==> config.mk <==
export PLATFORM = ihp-sg13g2
export DESIGN_NAME = axi_hs_fifo
export DESIGN_NICKNAME = d
export VERILOG_FILES = /design/src/rtl/axi_hs_pkg.sv /design/src/rtl/axi_hs_ptr.sv /design/src/rtl/axi_hs_fifo.sv
export SDC_FILE = /design/constraint.sdc
export NUM_CORES = 1
export LEC_CHECK = 0
export CAP_MARGIN = 20
export CELL_PAD_IN_SITES_DETAIL_PLACEMENT = 0
export CELL_PAD_IN_SITES_GLOBAL_PLACEMENT = 1
export CORE_MARGIN = 17
export CORE_UTILIZATION = 30
export DETAILED_ROUTE_END_ITERATION = 12
export DONT_BUFFER_PORTS = 1
export PLACE_DENSITY_LB_ADDON = 0.2
export SLEW_MARGIN = 5
export SYNTH_ARGS = -nofsm -noshare
export SYNTH_HDL_FRONTEND = slang
export SYNTH_SLANG_ARGS = --single-unit
==> constraint.sdc <==
create_clock -name clk -period 2.9 [get_ports clk]
set_input_delay 0.58 -clock clk [delete_from_list [all_inputs] [get_ports clk]]
set_output_delay 0.58 -clock clk [all_outputs]
set_load 0.005 [all_outputs]
==> src/rtl/axi_hs_pkg.sv <==
// Shared helpers for the valid/ready buffer: width arithmetic and depth validation.
package axi_hs_pkg;

  function automatic int clog2_f(input int value);
    int r;
    r = 0;
    for (int i = 0; i < 31; i++) begin
      if ((32'sd1 <<< r) < value) r = r + 1;
    end
    return r;
  endfunction

  function automatic bit is_pow2_f(input int value);
    return (value >= 2) && ((value & (value - 1)) == 0);
  endfunction

endpackage

==> src/rtl/axi_hs_ptr.sv <==
// Wrapping ring-buffer pointer: clears on clr, advances on inc, wraps naturally at 2**PTR_W.
module axi_hs_ptr #(
  parameter int PTR_W = 2
) (
  input  logic             clk,
  input  logic             rst_n,
  input  logic             clr,
  input  logic             inc,
  output logic [PTR_W-1:0] ptr
);

  logic [PTR_W-1:0] ptr_r;

  // Pointer register; clear wins over advance
  always_ff @(posedge clk or negedge rst_n) begin
    if (!rst_n) begin
      ptr_r <= {PTR_W{1'b0}};
    end else if (clr) begin
      ptr_r <= {PTR_W{1'b0}};
    end else if (inc) begin
      ptr_r <= ptr_r + PTR_W'(1);
    end
  end

  assign ptr = ptr_r;

endmodule

==> src/rtl/axi_hs_fifo.sv <==
// Valid/ready ring buffer of DEPTH words with registered handshake outputs and a registered head word.
module axi_hs_fifo
  import axi_hs_pkg::*;
#(
  parameter int  DATA_W = 32,
  parameter int  DEPTH  = 4,
  localparam int CNT_W  = clog2_f(DEPTH + 1)
) (
  input  logic              clk,
  input  logic              rst_n,
  input  logic              s_valid,
  output logic              s_ready,
  input  logic [DATA_W-1:0] s_data,
  input  logic              s_last,
  output logic              m_valid,
  input  logic              m_ready,
  output logic [DATA_W-1:0] m_data,
  output logic              m_last,
  input  logic              flush,
  output logic [CNT_W-1:0]  count
);

  localparam int PTR_W         = clog2_f(DEPTH);
  localparam bit DEPTH_IS_POW2 = is_pow2_f(DEPTH);

  typedef struct packed {
    logic              last;
    logic [DATA_W-1:0] data;
  } entry_t;

  if (!DEPTH_IS_POW2) begin : g_bad_depth
    $error("axi_hs_fifo: DEPTH must be a power of two >= 2");
  end

  entry_t           mem_r [DEPTH];
  entry_t           head_r;
  entry_t           head_nxt_s;
  logic [PTR_W-1:0] wr_ptr_s;
  logic [PTR_W-1:0] rd_ptr_s;
  logic [PTR_W-1:0] rd_nxt_s;
  logic [CNT_W-1:0] count_r;
  logic [CNT_W-1:0] count_nxt_s;
  logic             s_ready_r;
  logic             m_valid_r;
  logic             push_s;
  logic             pop_s;

  assign push_s = s_valid & s_ready_r;
  assign pop_s  = m_valid_r & m_ready;

  axi_hs_ptr #(.PTR_W(PTR_W)) u_wr_ptr (
    .clk   (clk),
    .rst_n (rst_n),
    .clr   (flush),
    .inc   (push_s),
    .ptr   (wr_ptr_s)
  );

  axi_hs_ptr #(.PTR_W(PTR_W)) u_rd_ptr (
    .clk   (clk),
    .rst_n (rst_n),
    .clr   (flush),
    .inc   (pop_s),
    .ptr   (rd_ptr_s)
  );

  // Next occupancy and next head word; an empty-after-pop buffer forwards the incoming word
  always_comb begin
    count_nxt_s = count_r;
    case ({push_s, pop_s})
      2'b10:   count_nxt_s = count_r + CNT_W'(1);
      2'b01:   count_nxt_s = count_r - CNT_W'(1);
      default: count_nxt_s = count_r;
    endcase
    rd_nxt_s = pop_s ? (rd_ptr_s + PTR_W'(1)) : rd_ptr_s;
    if (push_s && (wr_ptr_s == rd_nxt_s)) begin
      head_nxt_s = '{last: s_last, data: s_data};
    end else begin
      head_nxt_s = mem_r[rd_nxt_s];
    end
  end

  // Storage array; writes are suppressed while flushing
  always_ff @(posedge clk or negedge rst_n) begin
    if (!rst_n) begin
      for (int i = 0; i < DEPTH; i++) mem_r[i] <= '0;
    end else if (push_s && !flush) begin
      mem_r[wr_ptr_s] <= '{last: s_last, data: s_data};
    end
  end

  // Occupancy, handshake flags and head word
  always_ff @(posedge clk or negedge rst_n) begin
    if (!rst_n) begin
      count_r   <= '0;
      s_ready_r <= 1'b1;
      m_valid_r <= 1'b0;
      head_r    <= '0;
    end else if (flush) begin
      count_r   <= '0;
      s_ready_r <= 1'b1;
      m_valid_r <= 1'b0;
    end else begin
      count_r   <= count_nxt_s;
      s_ready_r <= (count_nxt_s != CNT_W'(DEPTH));
      m_valid_r <= (count_nxt_s != CNT_W'(0));
      head_r    <= head_nxt_s;
    end
  end

  assign s_ready = s_ready_r;
  assign m_valid = m_valid_r;
  assign m_data  = head_r.data;
  assign m_last  = head_r.last;
  assign count   = count_r;

endmodule
### Word-level counts from Yosys, hierarchy flattened

Cells that the tools add are included.

* RAM bits: 0
* register bits: 174
* memory bits (read-only): 0
* bits in latches: 0
* memories kept: 0
* logic and storage cells: 51

* shift-type cells: 0
* equal/unequal tests: 4
* add/sub/neg operators: 4
* bitwise operators: 4
* magnitude comparators: 3
* divide/modulo/power cells: 0
* reduce and logical (&&, ||, !) cells: 6
* $mul: 0
* muxes and demuxes: 15

Operators by type and width (count)
* bitwise mux 132 bit: 1
* 2-to-1 mux 33 bit: 4
* binary-select mux 33 bit (select 2 bit): 1
* demux 33 bit (select 2 bit): 1
* 2-to-1 mux 2 bit: 4
* >= comparator 3 bit, second input constant: 2
* inverter 2 -> 3 bit: 2
* case mux 3 bit (2 select lines): 1
* adder 2 x 1 -> 2 bit, second input constant: 2
* adder 3 x 1 -> 3 bit, second input constant: 1
* logical AND 1 bit: 3
* < comparator 3 x 1 -> 1 bit, second input constant: 1
* 2-to-1 mux 3 bit: 1
* != test 3 bit, second input constant: 1
* nonzero test 3 bit: 1
* subtractor 3 x 1 -> 3 bit, second input constant: 1
* bitwise AND 1 bit: 2
* equality test 2 x 1 -> 1 bit, second input constant: 1
* equality test 2 bit: 1
* equality test 2 bit, second input constant: 1
* 2-to-1 mux 1 bit: 2
* nonzero test 2 bit: 1
* zero test 1 bit: 1

### Depth between registers and ports, before layout

Gate-level depths: netlist (run 1).

* depth after elaboration: 7
* depth in mapped cells: 8
* mapped depth without buffers: 5

### By module

A second synthesis (run 1) with hierarchy kept.

* cells, all modules: 753
* area total of the unflattened synthesis: 17017.2 um^2

Modules (own cells, without submodules)
* axi_hs_fifo: area each 16687.0 um^2, times used 1, cells each 737, sequential area each 8328.1 um^2
* axi_hs_ptr: area each 165.1 um^2, times used 2, cells each 8, sequential area each 98.0 um^2

### Worst setup path after synthesis (run 1)

OpenSTA, ideal clock, no wires.

* path type: input port to flip-flop
* start: input port m_ready
* end: register head_r (netlist bit m_data[10])
* stages on the path: 8
* path slack: 1390 ps
* path buffers: 3
* setup time: 131 ps
* arrival time: 1379 ps
* path through: and2_2 > xnor2_1 > buf_4 > o21ai_1 > a221oi_1 > buf_8 > buf_16 > a221oi_1

* longest elaborated chain between the ends: 7
* elaborated cells between the ends (all ways): 9

RTL lines
* start, declared: line axi_hs_fifo.sv:16 `input logic m_ready,`
* bitwise AND 1 bit *: line axi_hs_fifo.sv:49 `assign pop_s = m_valid_r & m_ready;`
* 2-to-1 mux 2 bit *
* inverter 2 -> 3 bit (implied by the code): line axi_hs_fifo.sv:79 `head_nxt_s = mem_r[rd_nxt_s];`
* binary-select mux 33 bit (select 2 bit): line axi_hs_fifo.sv:79
* 2-to-1 mux 33 bit (implied by the code) (2 in series): line axi_hs_fifo.sv:79
* 2-to-1 mux 33 bit *: line axi_hs_fifo.sv:76 `if (push_s && (wr_ptr_s == rd_nxt_s)) begin`
* end signal, assigned: line axi_hs_fifo.sv:107 `head_r <= head_nxt_s;`
* end, declared: line axi_hs_fifo.sv:36 `entry_t head_r;`

Mark *: on every way between the ends. The rest lies on a longest branch, timed or not. The select of a mux whose other input is x is not followed.
A chain may end at the register's enable or synchronous reset.

### Worst setup path after layout (run 1)

* start: register m_valid_r (netlist: m_valid)
* end: register head_r (netlist bit m_data[17])

* longest elaborated chain between the ends: 7
* elaborated cells between the ends (all ways): 9

RTL lines
* start, declared: line axi_hs_fifo.sv:44 `logic m_valid_r;`
* start signal, assigned: line axi_hs_fifo.sv:106 `m_valid_r <= (count_nxt_s != CNT_W'(0));`
* bitwise AND 1 bit *: line axi_hs_fifo.sv:49
* 2-to-1 mux 2 bit *
* inverter 2 -> 3 bit (implied by the code): line axi_hs_fifo.sv:79
* binary-select mux 33 bit (select 2 bit): line axi_hs_fifo.sv:79
* 2-to-1 mux 33 bit (implied by the code) (2 in series): line axi_hs_fifo.sv:79
* 2-to-1 mux 33 bit *: line axi_hs_fifo.sv:76

Marked as above.

==> metrics.md, run 1 <==
| Metric | Value |
|---|---|
| Cell Area, Synth | `15,500 um^2` |
| Via count | `approximately 6.3k` |
| Worst-skew pair later-pin latency | `approximately 0.38 ns` |
| Clk pwr share | `29.5%` |
| Worst R2R Start | `m_valid$_DFF_PN0_` |
| Total Routing Usage GR | `~6.2%` |
| Reg area | `approximately 8500 um^2` |
| Final WL | `approximately 32 mm` |
| Dpl ws | `between 0.8 and 0.9 ns` |
| Syn Inst Count | `between 800 and 900` |
| Max-cap violation count | `0` |
| Crit path time final | `1.77 ns` |
| Most used cell, CP | `buf_1` |
| CTS root buffer | `buf_8` |
| Post-CTS setup buffer count | `0` |
| CP Data Required Time | `~3.1 ns` |
| Num ports | `76` |
| Die ar. | `around 70,000 um^2` |
| Commonest non-fill, non-tap cell in the layout | `dfrbpq_1` |
| Most frequent cells in the layout | `dfrbpq_1, o21ai_1, inv_1` |
| CP max-delay cell | `dfrbpq_1` |
| Worst clock skew | `~0.013 ns` |
| PnR worst setup slack | `about 1.1 ns` |
| Vias in the first global route | `about 6.6k` |
| Hold path start | `flush` |
| CP Launch Type | `flip-flop` |
| Mean Syn Cell Area | `approximately 18 um^2` |
| Diodes inserted | `0` |
| Switching part of the total | `between 20% and 30%` |
| GPL Wtd Cong | `about 0.48` |
| Max-slew violations | `0` |
| Metal4 WL | `between 200 and 250 um` |
| Cell Chain, Critical Path | `and2_2, xnor2_1, buf_1, buf_1, buf_1, o21ai_1, mux2_1, a221oi_1` |
| First-pass GRT wire length | `between 40 and 50 mm` |
| Share of layout cells above drive strength 1 | `approximately 6.5%` |
| Via density | `between 6 and 7` |
| # resized after CTS | `0` |
| Metal3 routed WL | `~15 mm` |
| Failing checks | `fanout limit` |
| Final Instance Area | `approximately 17,000 um^2` |
| Num tapcells | `0` |
| CTS HTree Levels | `5` |
| Initial core utilization | `between 30 and 40%` |
| Cell Rows | `about 60` |
| Die height | `approximately 260 um` |
| DRC errors left | `0` |
| Psw | `roughly 0.0018 W` |
| P_int | `~0.0066 W` |
| Combinational Power Share | `~15%` |
| Slew @ Worst Pin | `0.322 ns` |
| Hold Fails Final Rpt | `0` |
| Hold Path Class | `in2reg` |
| Die Wd | `261 um` |
| Area delta synth->final | `8.70%` |
| Reg clk slew, reported paths | `roughly 0.030 ns` |
| Core area | `~51,000 um^2` |
| Final setup vio count | `0` |
| Status | `finished, violations left` |
| Headroom to the max-slew limit | `around 87%` |
| Placed inst area | `between 15,000 and 20,000 um^2` |
| Pwr dens | `497 nW/um^2` |
| TritonCTS Sinks | `~170` |
| Hold_buf cts | `0` |
| Final #Nets | `about 970` |
| Crit path DAT | `~2 ns` |
| CTS max path bufs | `3` |
| Syn_nets | `roughly 900` |
| RSZ-0062 raised after global routing | `false` |
| Max-fanout violation count | `1` |
| Fillers | `3,253` |
| Post-DP HPWL | `between 20 and 25 mm` |
| LEAKAGE | `between 2000 and 2500 nW` |
| Antenna violations before repair | `0` |
| Cts bufs inserted | `a little under 50` |
| Post-synthesis register bit count | `approximately 170` |
| CP peak stage delay | `0.24 ns` |
| Setup TNS | `0 ns` |
| Routed Antenna Nets | `0` |
| Buffers on Ports | `0` |
| CP endpoint kind | `flip-flop` |
| Critical path launch point | `m_valid$_DFF_PN0_` |
| CTS tree | `done` |
| Seq/Total Area, Yosys | `a little under three fifths` |
| Remaining global-route overflow | `0` |
| Drt first pass iters | `4` |
| DR WL/cell | `33.7 um` |
| Largest net degree at the start of global routing | `roughly 180` |
| Critical path fanouts, max | `8` |
| Tcrit/Tclk final | `60.9%` |
| Iteration-0 DRC Markers | `approximately 190` |
| Crit Path Class | `reg2reg` |
| VDD IR max | `between 0.009 and 0.01 V` |
| Area occupied by multi-input gates | `~5500 um^2` |
| Synth warn | `1` |
| Netlist cell types | `29` |
| Part of the power in registers | `55.7%` |
| Max Clock Freq | `between 0.5 and 0.6 GHz` |
| Metal2 wire length | `about 16 mm` |
==> cells by family (layout without fill, tap and decap cells) <==
family                    Yosys count  count (layout)  share of synthesized area [%]
DFF                               174             174                           55.1
AOI/OAI and AO/OA                 274             274                           18.2
xor gates and xnor gates           10              10                          0.939
and+or+nand+nor                   163             163                           8.58
buffers and inverters             171             252                           9.34
muxes                              67              67                           7.86
==> stage by stage <==
step	std cells	hold slack (ns)	util, %	power (W)
5_1_grt	940	0.238	33.3	0.00876
3_5_place_dp	877	0.280	30.1	0.00593
2_1_floorplan	859	0.264	-	0.00564
3_3_place_gp	877	0.274	30.1	0.00593
6_report	940	0.279	33.3	0.00835
4_1_cts	940	0.272	33.3	0.00841
==> sequential cells by signal (all words and copies together), names as in the netlist <==
| signal | flops |
|---|---|
| u_rd_ptr.ptr | 2 |
| m_valid | 1 |
| s_ready | 1 |
| mem_r | 132 |
| m_data | 32 |
| m_last | 1 |
| u_wr_ptr.ptr | 2 |
| count | 3 |
==> worst paths after layout <==
kind,to,slack [ns],cells after the start
max reg2reg,m_data[17]$_DFFE_PN0N_,1.13,8
min reg2reg,mem_r[14]$_DFFE_PN0P_,0.29,2
min in group asynchronous,count[2]$_DFF_PN0_,0.34,0
min,count[0]$_DFF_PN0_,0.28,1
max,m_data[17]$_DFFE_PN0N_,1.13,8
max in group asynchronous,mem_r[12]$_DFFE_PN0P_,2.39,0
==> cell type report <==
| type | count | share of cell area, % |
|---|---|---|
| clock buffers | 49 | 8.95 |
| clock inverters | 14 | 0.453 |
| inverters | 103 | 3.33 |
| multi-input cells | 514 | 32.7 |
| flip-flops and latches | 174 | 50.7 |
| repair buffers | 86 | 3.86 |
==> critical path, delay by kind of cell (launching register included) <==
kind	cells	cell delay, ns
compound gates	2	0.22
xor+xnor	1	0.22
buf+inv	3	0.67
flops	1	0.24
mux	1	0.13
simple gates	1	0.16
==> power by group through the flow <==
stage	registers (W)	clock network, W	logic (W)
2_1_floorplan	0.00458	0	0.00106
3_3_place_gp	0.00470	0	0.00123
3_5_place_dp	0.00469	0	0.00124
4_1_cts	0.00468	0.00249	0.00124
5_1_grt	0.00473	0.00261	0.00141
6_report	0.00465	0.00246	0.00124
==> routing by layer <==
metal   vias to the layer above  GRT usage [%]  share of wire, %
Metal1                     3248              -                 -
Metal2                     2987           14.1                51
Metal3                       45           11.0                49
Metal4                        0              0              0.63
Metal5                        -              0                 0
==> synthesized netlist by cell type <==
cell type  instances  area, um^2
mux2_1            67        1220
o21ai_1          167        1520
nand3b_1           1        12.7
nor2_1            11        79.8
a21oi_1            2        18.1
nand2b_2           1        14.5
and4_1             1        14.5
nand2_1          103         748
a221oi_1          35         508
and2_2             1        10.9
inv_1            103         561
and3_2             1        12.7
nor2b_1           33         299
buf_8              8         189
buf_4              9         131
xnor2_1            7         102
buf_2             23         209
xor2_1             3        43.5
nor2b_2            1        12.7
or3_1              1        12.7
dfrbpq_1         174        8520
nor4_2             1        21.8
buf_1             24         174
nor3_2             2        32.7
and2_1             4        36.3
a22oi_1           68         738
a21oi_2            2        29.0
nor3_1             2        18.1
buf_16             4         181
Note: power is estimated with default switching activity, not from simulation.
==> inputs of run 2 (changes only) <==
clock period = 1.5 ns   (was 2.9 ns; I/O delays follow)
==> metrics.md, run 2 (synthesis gave the netlist of run 1 again) <==
| Metric | Value |
|---|---|
| Status | `finished, violations left (unchanged)` |
| Failing checks | `hold timing, fanout limit (was fanout limit)` |
| Headroom to the max-slew limit | `88.2% (was 87.2%)` |
| Final #Nets | `1,011 (was 966)` |
| Slew @ Worst Pin | `0.296 ns (was 0.322 ns)` |
| Crit Path Class | `reg2reg (unchanged)` |
| Worst-skew pair later-pin latency | `0.38 ns (about the same)` |
| Iteration-0 DRC Markers | `213 (was 192)` |
| RSZ-0062 raised after global routing | `false (unchanged)` |
| First-pass GRT wire length | `50.2 mm (was 48.4 mm)` |
| Worst R2R Path Depth | `8 (unchanged)` |
| Final WL | `33.3 mm (was 31.7 mm)` |
| GPL Wtd Cong | `0.475 (was 0.476)` |
| Diodes inserted | `0 (unchanged)` |
| Fillers | `3,216 (was 3,253)` |
| Post-CTS setup buffer count | `0 (unchanged)` |
| VDD IR max | `0.0131 V (was 0.00932 V)` |
| Final setup vio count | `0 (unchanged)` |
| Total Routing Usage GR | `6.43% (was 6.20%)` |
| Vias in the first global route | `6,935 (was 6,634)` |
| Cell Rows | `59 (unchanged)` |
| Most frequent cells in the layout | `dfrbpq_1, o21ai_1, inv_1 (unchanged)` |
| Hold Path Stages | `1 (unchanged)` |
| Num tapcells | `0 (unchanged)` |
| Drt first pass iters | `4 (unchanged)` |
| Share of layout cells above drive strength 1 | `9.64% (was 6.49%)` |
| DRC errors left | `0 (unchanged)` |
| Post-DP HPWL | `22.1 mm (was 22.0 mm)` |
| Buffers on Ports | `0 (unchanged)` |
| Crit path time final | `1.39 ns (was 1.77 ns)` |
| Area delta synth->final | `13.8% (was 8.70%)` |
| Hold Path Class | `in2reg (unchanged)` |
| Crit path DAT | `1.62 ns (was 2.01 ns)` |
| Commonest non-fill, non-tap cell in the layout | `dfrbpq_1 (unchanged)` |
| Biggest register | `mem_r (unchanged)` |
| Remaining global-route overflow | `0 (unchanged)` |
| Post-Place Cells | `897 (was 877)` |
| CTS max path bufs | `3 (unchanged)` |
| CTS HTree Levels | `5 (unchanged)` |
| Core area | `50,500 um^2 (unchanged)` |
| Via density | `6.50 (was 6.68)` |
| Max Clock Freq | `0.721 GHz (was 0.566 GHz)` |
| Die height | `261 um (unchanged)` |
| CTS root buffer | `buf_8 (unchanged)` |
| Pwr dens | `927 nW/um^2 (was 497 nW/um^2)` |
| CP Data Required Time | `1.73 ns (was 3.14 ns)` |
| Num ports | `76 (unchanged)` |
| Worst clock skew | `0.0114 ns (was 0.0133 ns)` |
| Tcrit/Tclk final | `92.4% (was 60.9%)` |
| Cts bufs inserted | `49 (unchanged)` |
| Reg clk slew, reported paths | `0.03 ns (about the same)` |
| Max-cap violation count | `0 (unchanged)` |
| Max reg flops | `132 (unchanged)` |
| Final cell count without fillers | `985 (was 940)` |
| WHS | `-0.00674 ns (was 0.279 ns)` |
| Die ar. | `68,100 um^2 (unchanged)` |
| DR WL/cell | `33.8 um (was 33.7 um)` |
| Max-slew violations | `0 (unchanged)` |
| Reg area | `8520 um^2 (unchanged)` |
| CP endpoint kind | `flip-flop (unchanged)` |
| Largest net degree at the start of global routing | `175 (unchanged)` |
| Max-fanout violation count | `1 (unchanged)` |
| Die Wd | `261 um (unchanged)` |
| CP Launch Type | `flip-flop (unchanged)` |
| Area occupied by multi-input gates | `5500 um^2 (unchanged)` |
| Setup TNS | `0 ns (unchanged)` |
| Hold Fails Final Rpt | `6 (was 0)` |
| Critical path fanouts, max | `8 (unchanged)` |
| Initial core utilization | `30.6% (unchanged)` |
| Antenna violations before repair | `2 (was 0)` |
| TritonCTS Sinks | `174 (unchanged)` |
| Via count | `6,405 (was 6,280)` |
| Routed Antenna Nets | `0 (unchanged)` |
| LEAKAGE | `2170 nW (was 2200 nW)` |
| CTS tree | `done (unchanged)` |
==> run 2: cell types whose count changed in the layout (fill, tap and decap cells not counted) <==
cell / delta
dlygate4sd3_1: +25
buf_2: +17
buf_1: -14
buf_8: +9
buf_4: +8
==> run 2: critical path, cell delays in order (launching register included) <==
cell,delay (ns)
dfrbpq_1,0.17
buf_1,0.13
a21oi_2,0.15
buf_4,0.15
buf_1,0.17
a22oi_1,0.13
o21ai_1,0.07
mux2_1,0.12
a221oi_1,0.14
==> run 2: per-stage QoR <==
step	area, um^2	power, W	worst slack [ns]	util, %	hold slack [ns]
detailed placement	15600	0.0116	0.0281	30.9	0.278
finish	17600	0.0163	0.113	34.8	-0.00674
floorplan	15500	0.0109	0.270	-	0.264
CTS	17400	0.0164	0.0779	34.5	0.000227
global route	17600	0.0171	0.00131	34.8	0.000368
global placement	15600	0.0116	0.0457	30.9	0.275
==> run 2: final cells by class <==
cell class	instances	area share, %
repair buffers	131	8.17
clock buffers	49	8.55
flip-flops and latches	174	48.4
clock inverters	14	0.433
multi-input cells	514	31.2
inverters	103	3.19
==> run 2: final timing paths <==
path | slack (ns) | start | end
min | -0.007 | flush | u_rd_ptr.ptr[1]$_DFF_PN0_
max | 0.11 | m_valid$_DFF_PN0_ | m_data[7]$_DFFE_PN0N_
max in group asynchronous | 1.30 | rst_n | m_data[18]$_DFFE_PN0N_
min reg2reg | 0.28 | mem_r[8]$_DFFE_PN0P_ | mem_r[8]$_DFFE_PN0P_
min in group asynchronous | 0.06 | rst_n | count[2]$_DFF_PN0_
max reg2reg | 0.11 | m_valid$_DFF_PN0_ | m_data[7]$_DFFE_PN0N_
==> run 2: power breakdown <==
| group | switching (W) | internal, W |
|---|---|---|
| Combinational | 0.00135 | 0.00122 |
| Sequential | 0.000520 | 0.00847 |
| Clock | 0.00156 | 0.00319 |
| Total | 0.00343 | 0.0129 |
==> run 2: routing by layer <==
metal	global-route usage, %	vias up	wire length (um)
Metal3	11.2	47	16000
Metal2	14.8	3020	17000
Metal1	-	3338	-
Metal4	0	0	288
Metal5	0	-	0
==> run 2: timing repair <==
item,in CTS,in global routing
endpoints found under the hold margin,22,14
resized for setup,0,0
hold buffers,14,11
==> inputs of run 3 (changes only) <==
MAX_ROUTING_LAYER = Metal4   (was default)
==> metrics.md, run 3 (synthesis gave the netlist of run 1 again) <==
| Metric | Value |
|---|---|
| Cell Rows | `59 (unchanged)` |
| Worst clock skew | `0.0279 ns (was 0.0114 ns)` |
| DRC errors left | `0 (unchanged)` |
| Placed inst area | `15,600 um^2 (unchanged)` |
| VDD IR max | `0.0131 V (about the same)` |
| Hold Path Class | `in2reg (unchanged)` |
| Vias in the first global route | `6,996 (was 6,935)` |
| Headroom to the max-slew limit | `87.8% (was 88.2%)` |
| Total Routing Usage GR | `8.90% (was 6.43%)` |
| Via count | `6,409 (was 6,405)` |
| Tcrit/Tclk final | `91.0% (was 92.4%)` |
| Worst-skew pair later-pin latency | `0.39 ns (was 0.38 ns)` |
| Max-fanout violation count | `1 (unchanged)` |
| Remaining global-route overflow | `0 (unchanged)` |
| LEAKAGE | `2160 nW (was 2170 nW)` |
| Buffers on Ports | `0 (unchanged)` |
| CP Data Required Time | `1.73 ns (about the same)` |
| CP Launch Type | `flip-flop (unchanged)` |
| Num ports | `76 (unchanged)` |
| Routed Antenna Nets | `0 (unchanged)` |
| Final Instance Area | `17,800 um^2 (was 17,600 um^2)` |
| Critical path fanouts, max | `8 (unchanged)` |
| Pwr dens | `919 nW/um^2 (was 927 nW/um^2)` |
| CTS max path bufs | `3 (unchanged)` |
| Final setup vio count | `0 (unchanged)` |
| Initial core utilization | `30.6% (unchanged)` |
| Commonest non-fill, non-tap cell in the layout | `dfrbpq_1 (unchanged)` |
| Crit path time final | `1.36 ns (was 1.39 ns)` |
| CTS HTree Levels | `5 (unchanged)` |
| Critical path launch point | `m_valid$_DFF_PN0_ (unchanged)` |
| Setup TNS | `0 ns (unchanged)` |
| Die ar. | `68,100 um^2 (unchanged)` |
| Largest net degree at the start of global routing | `175 (unchanged)` |
| CTS root buffer | `buf_8 (unchanged)` |
| Antenna violations before repair | `2 (unchanged)` |
| Biggest register | `mem_r (unchanged)` |
| DR WL/cell | `33.5 um (was 33.8 um)` |
| Worst R2R Start | `m_valid$_DFF_PN0_ (unchanged)` |
| Die Wd | `261 um (unchanged)` |
| Drt first pass iters | `4 (unchanged)` |
| Most frequent cells in the layout | `dfrbpq_1, o21ai_1, inv_1 (unchanged)` |
| Hold Fails Final Rpt | `0 (was 6)` |
| GPL Wtd Cong | `0.586 (was 0.475)` |
| Reg clk slew, reported paths | `0.03 ns (about the same)` |
| Area delta synth->final | `15.0% (was 13.8%)` |
| Max reg flops | `132 (unchanged)` |
| Hold path start | `flush (unchanged)` |
| Post-DP HPWL | `22.1 mm (unchanged)` |
| First-pass GRT wire length | `50.2 mm (about the same)` |
| TritonCTS Sinks | `174 (unchanged)` |
| Num tapcells | `0 (unchanged)` |
| RSZ-0062 raised after global routing | `false (unchanged)` |
| Status | `finished, violations left (unchanged)` |
| Failing checks | `fanout limit (was hold timing, fanout limit)` |
| Slew @ Worst Pin | `0.305 ns (was 0.296 ns)` |
| Final #Nets | `1,022 (was 1,011)` |
| Diodes inserted | `0 (unchanged)` |
| Final WL | `33.3 mm (about the same)` |
| Share of layout cells above drive strength 1 | `9.54% (was 9.64%)` |
| Die height | `261 um (unchanged)` |
| Core area | `50,500 um^2 (unchanged)` |
| Max-slew violations | `0 (unchanged)` |
| Max-cap violation count | `0 (unchanged)` |
| Cts bufs inserted | `49 (unchanged)` |
| Iteration-0 DRC Markers | `228 (was 213)` |
| CTS tree | `done (unchanged)` |
| Crit Path Class | `reg2reg (unchanged)` |
| CP endpoint kind | `flip-flop (unchanged)` |
| Max Clock Freq | `0.733 GHz (was 0.721 GHz)` |
| # resized after CTS | `0 (unchanged)` |
| Via density | `6.43 (was 6.50)` |
| Crit path DAT | `1.59 ns (was 1.62 ns)` |
-- run 3: repair_timing --
action,CTS,global route
endpoints found under the hold margin,22,78
hold buffers,14,22
setup buffers,0,0
-- run 3: area by class of cell --
type	count	area (um^2)
Clock buffer	49	1500
Clock inverter	14	76.2
Fill cell	3212	32700
Inverter	103	561
Multi-Input combinational cell	514	5500
Sequential cell	174	8520
Timing Repair Buffer	142	1620
-- run 3: path summary, 6_finish.rpt --
check	to	slack (ns)	cells after the start
max	m_data[7]$_DFFE_PN0N_	0.14	8
min	u_wr_ptr.ptr[1]$_DFFE_PN0P_	0.005	1
max reg2reg	m_data[7]$_DFFE_PN0N_	0.14	8
min reg2reg	mem_r[8]$_DFFE_PN0P_	0.28	2
max in group asynchronous	mem_r[3]$_DFFE_PN0P_	1.30	0
min in group asynchronous	count[2]$_DFF_PN0_	0.07	0
-- run 3: where the power goes --
part	internal (W)	switching [W]
Clock	0.00319	0.00156
Combinational	0.00124	0.00136
Sequential	0.00847	0.000520
Total	0.0129	0.00344
-- run 3: critical path, stage by stage, from the launching register on --
cell and delay [ns]:
dfrbpq_1 0.17, buf_1 0.13, a21oi_2 0.15, buf_4 0.15
buf_1 0.16, a22oi_1 0.13, o21ai_1 0.07, mux2_1 0.12
a221oi_1 0.14
-- run 3: per-stage QoR --
step / instances / hold slack [ns] / total power, W / utilization (%) / setup WS (ns)
global placement: 896 / 0.275 / 0.0116 / 30.9 / 0.0457
detailed placement: 897 / 0.278 / 0.0116 / 30.9 / 0.0281
finish: 996 / 0.00490 / 0.0163 / 35.2 / 0.135
floorplan: 859 / 0.264 / 0.0109 / - / 0.270
global route: 996 / 0.000257 / 0.0172 / 35.2 / 0.0263
CTS: 974 / 0.000227 / 0.0164 / 34.5 / 0.0779
-- run 3: metal layers --
layer   vias up  track usage, %  part of all wire, %  routed length [um]
Metal4        0               0                  1.2                 392
Metal1     3357               -                    -                   -
Metal2     3007            14.7                   51               17000
Metal5        -               -                    0                   0
Metal3       45            11.3                   48               15900
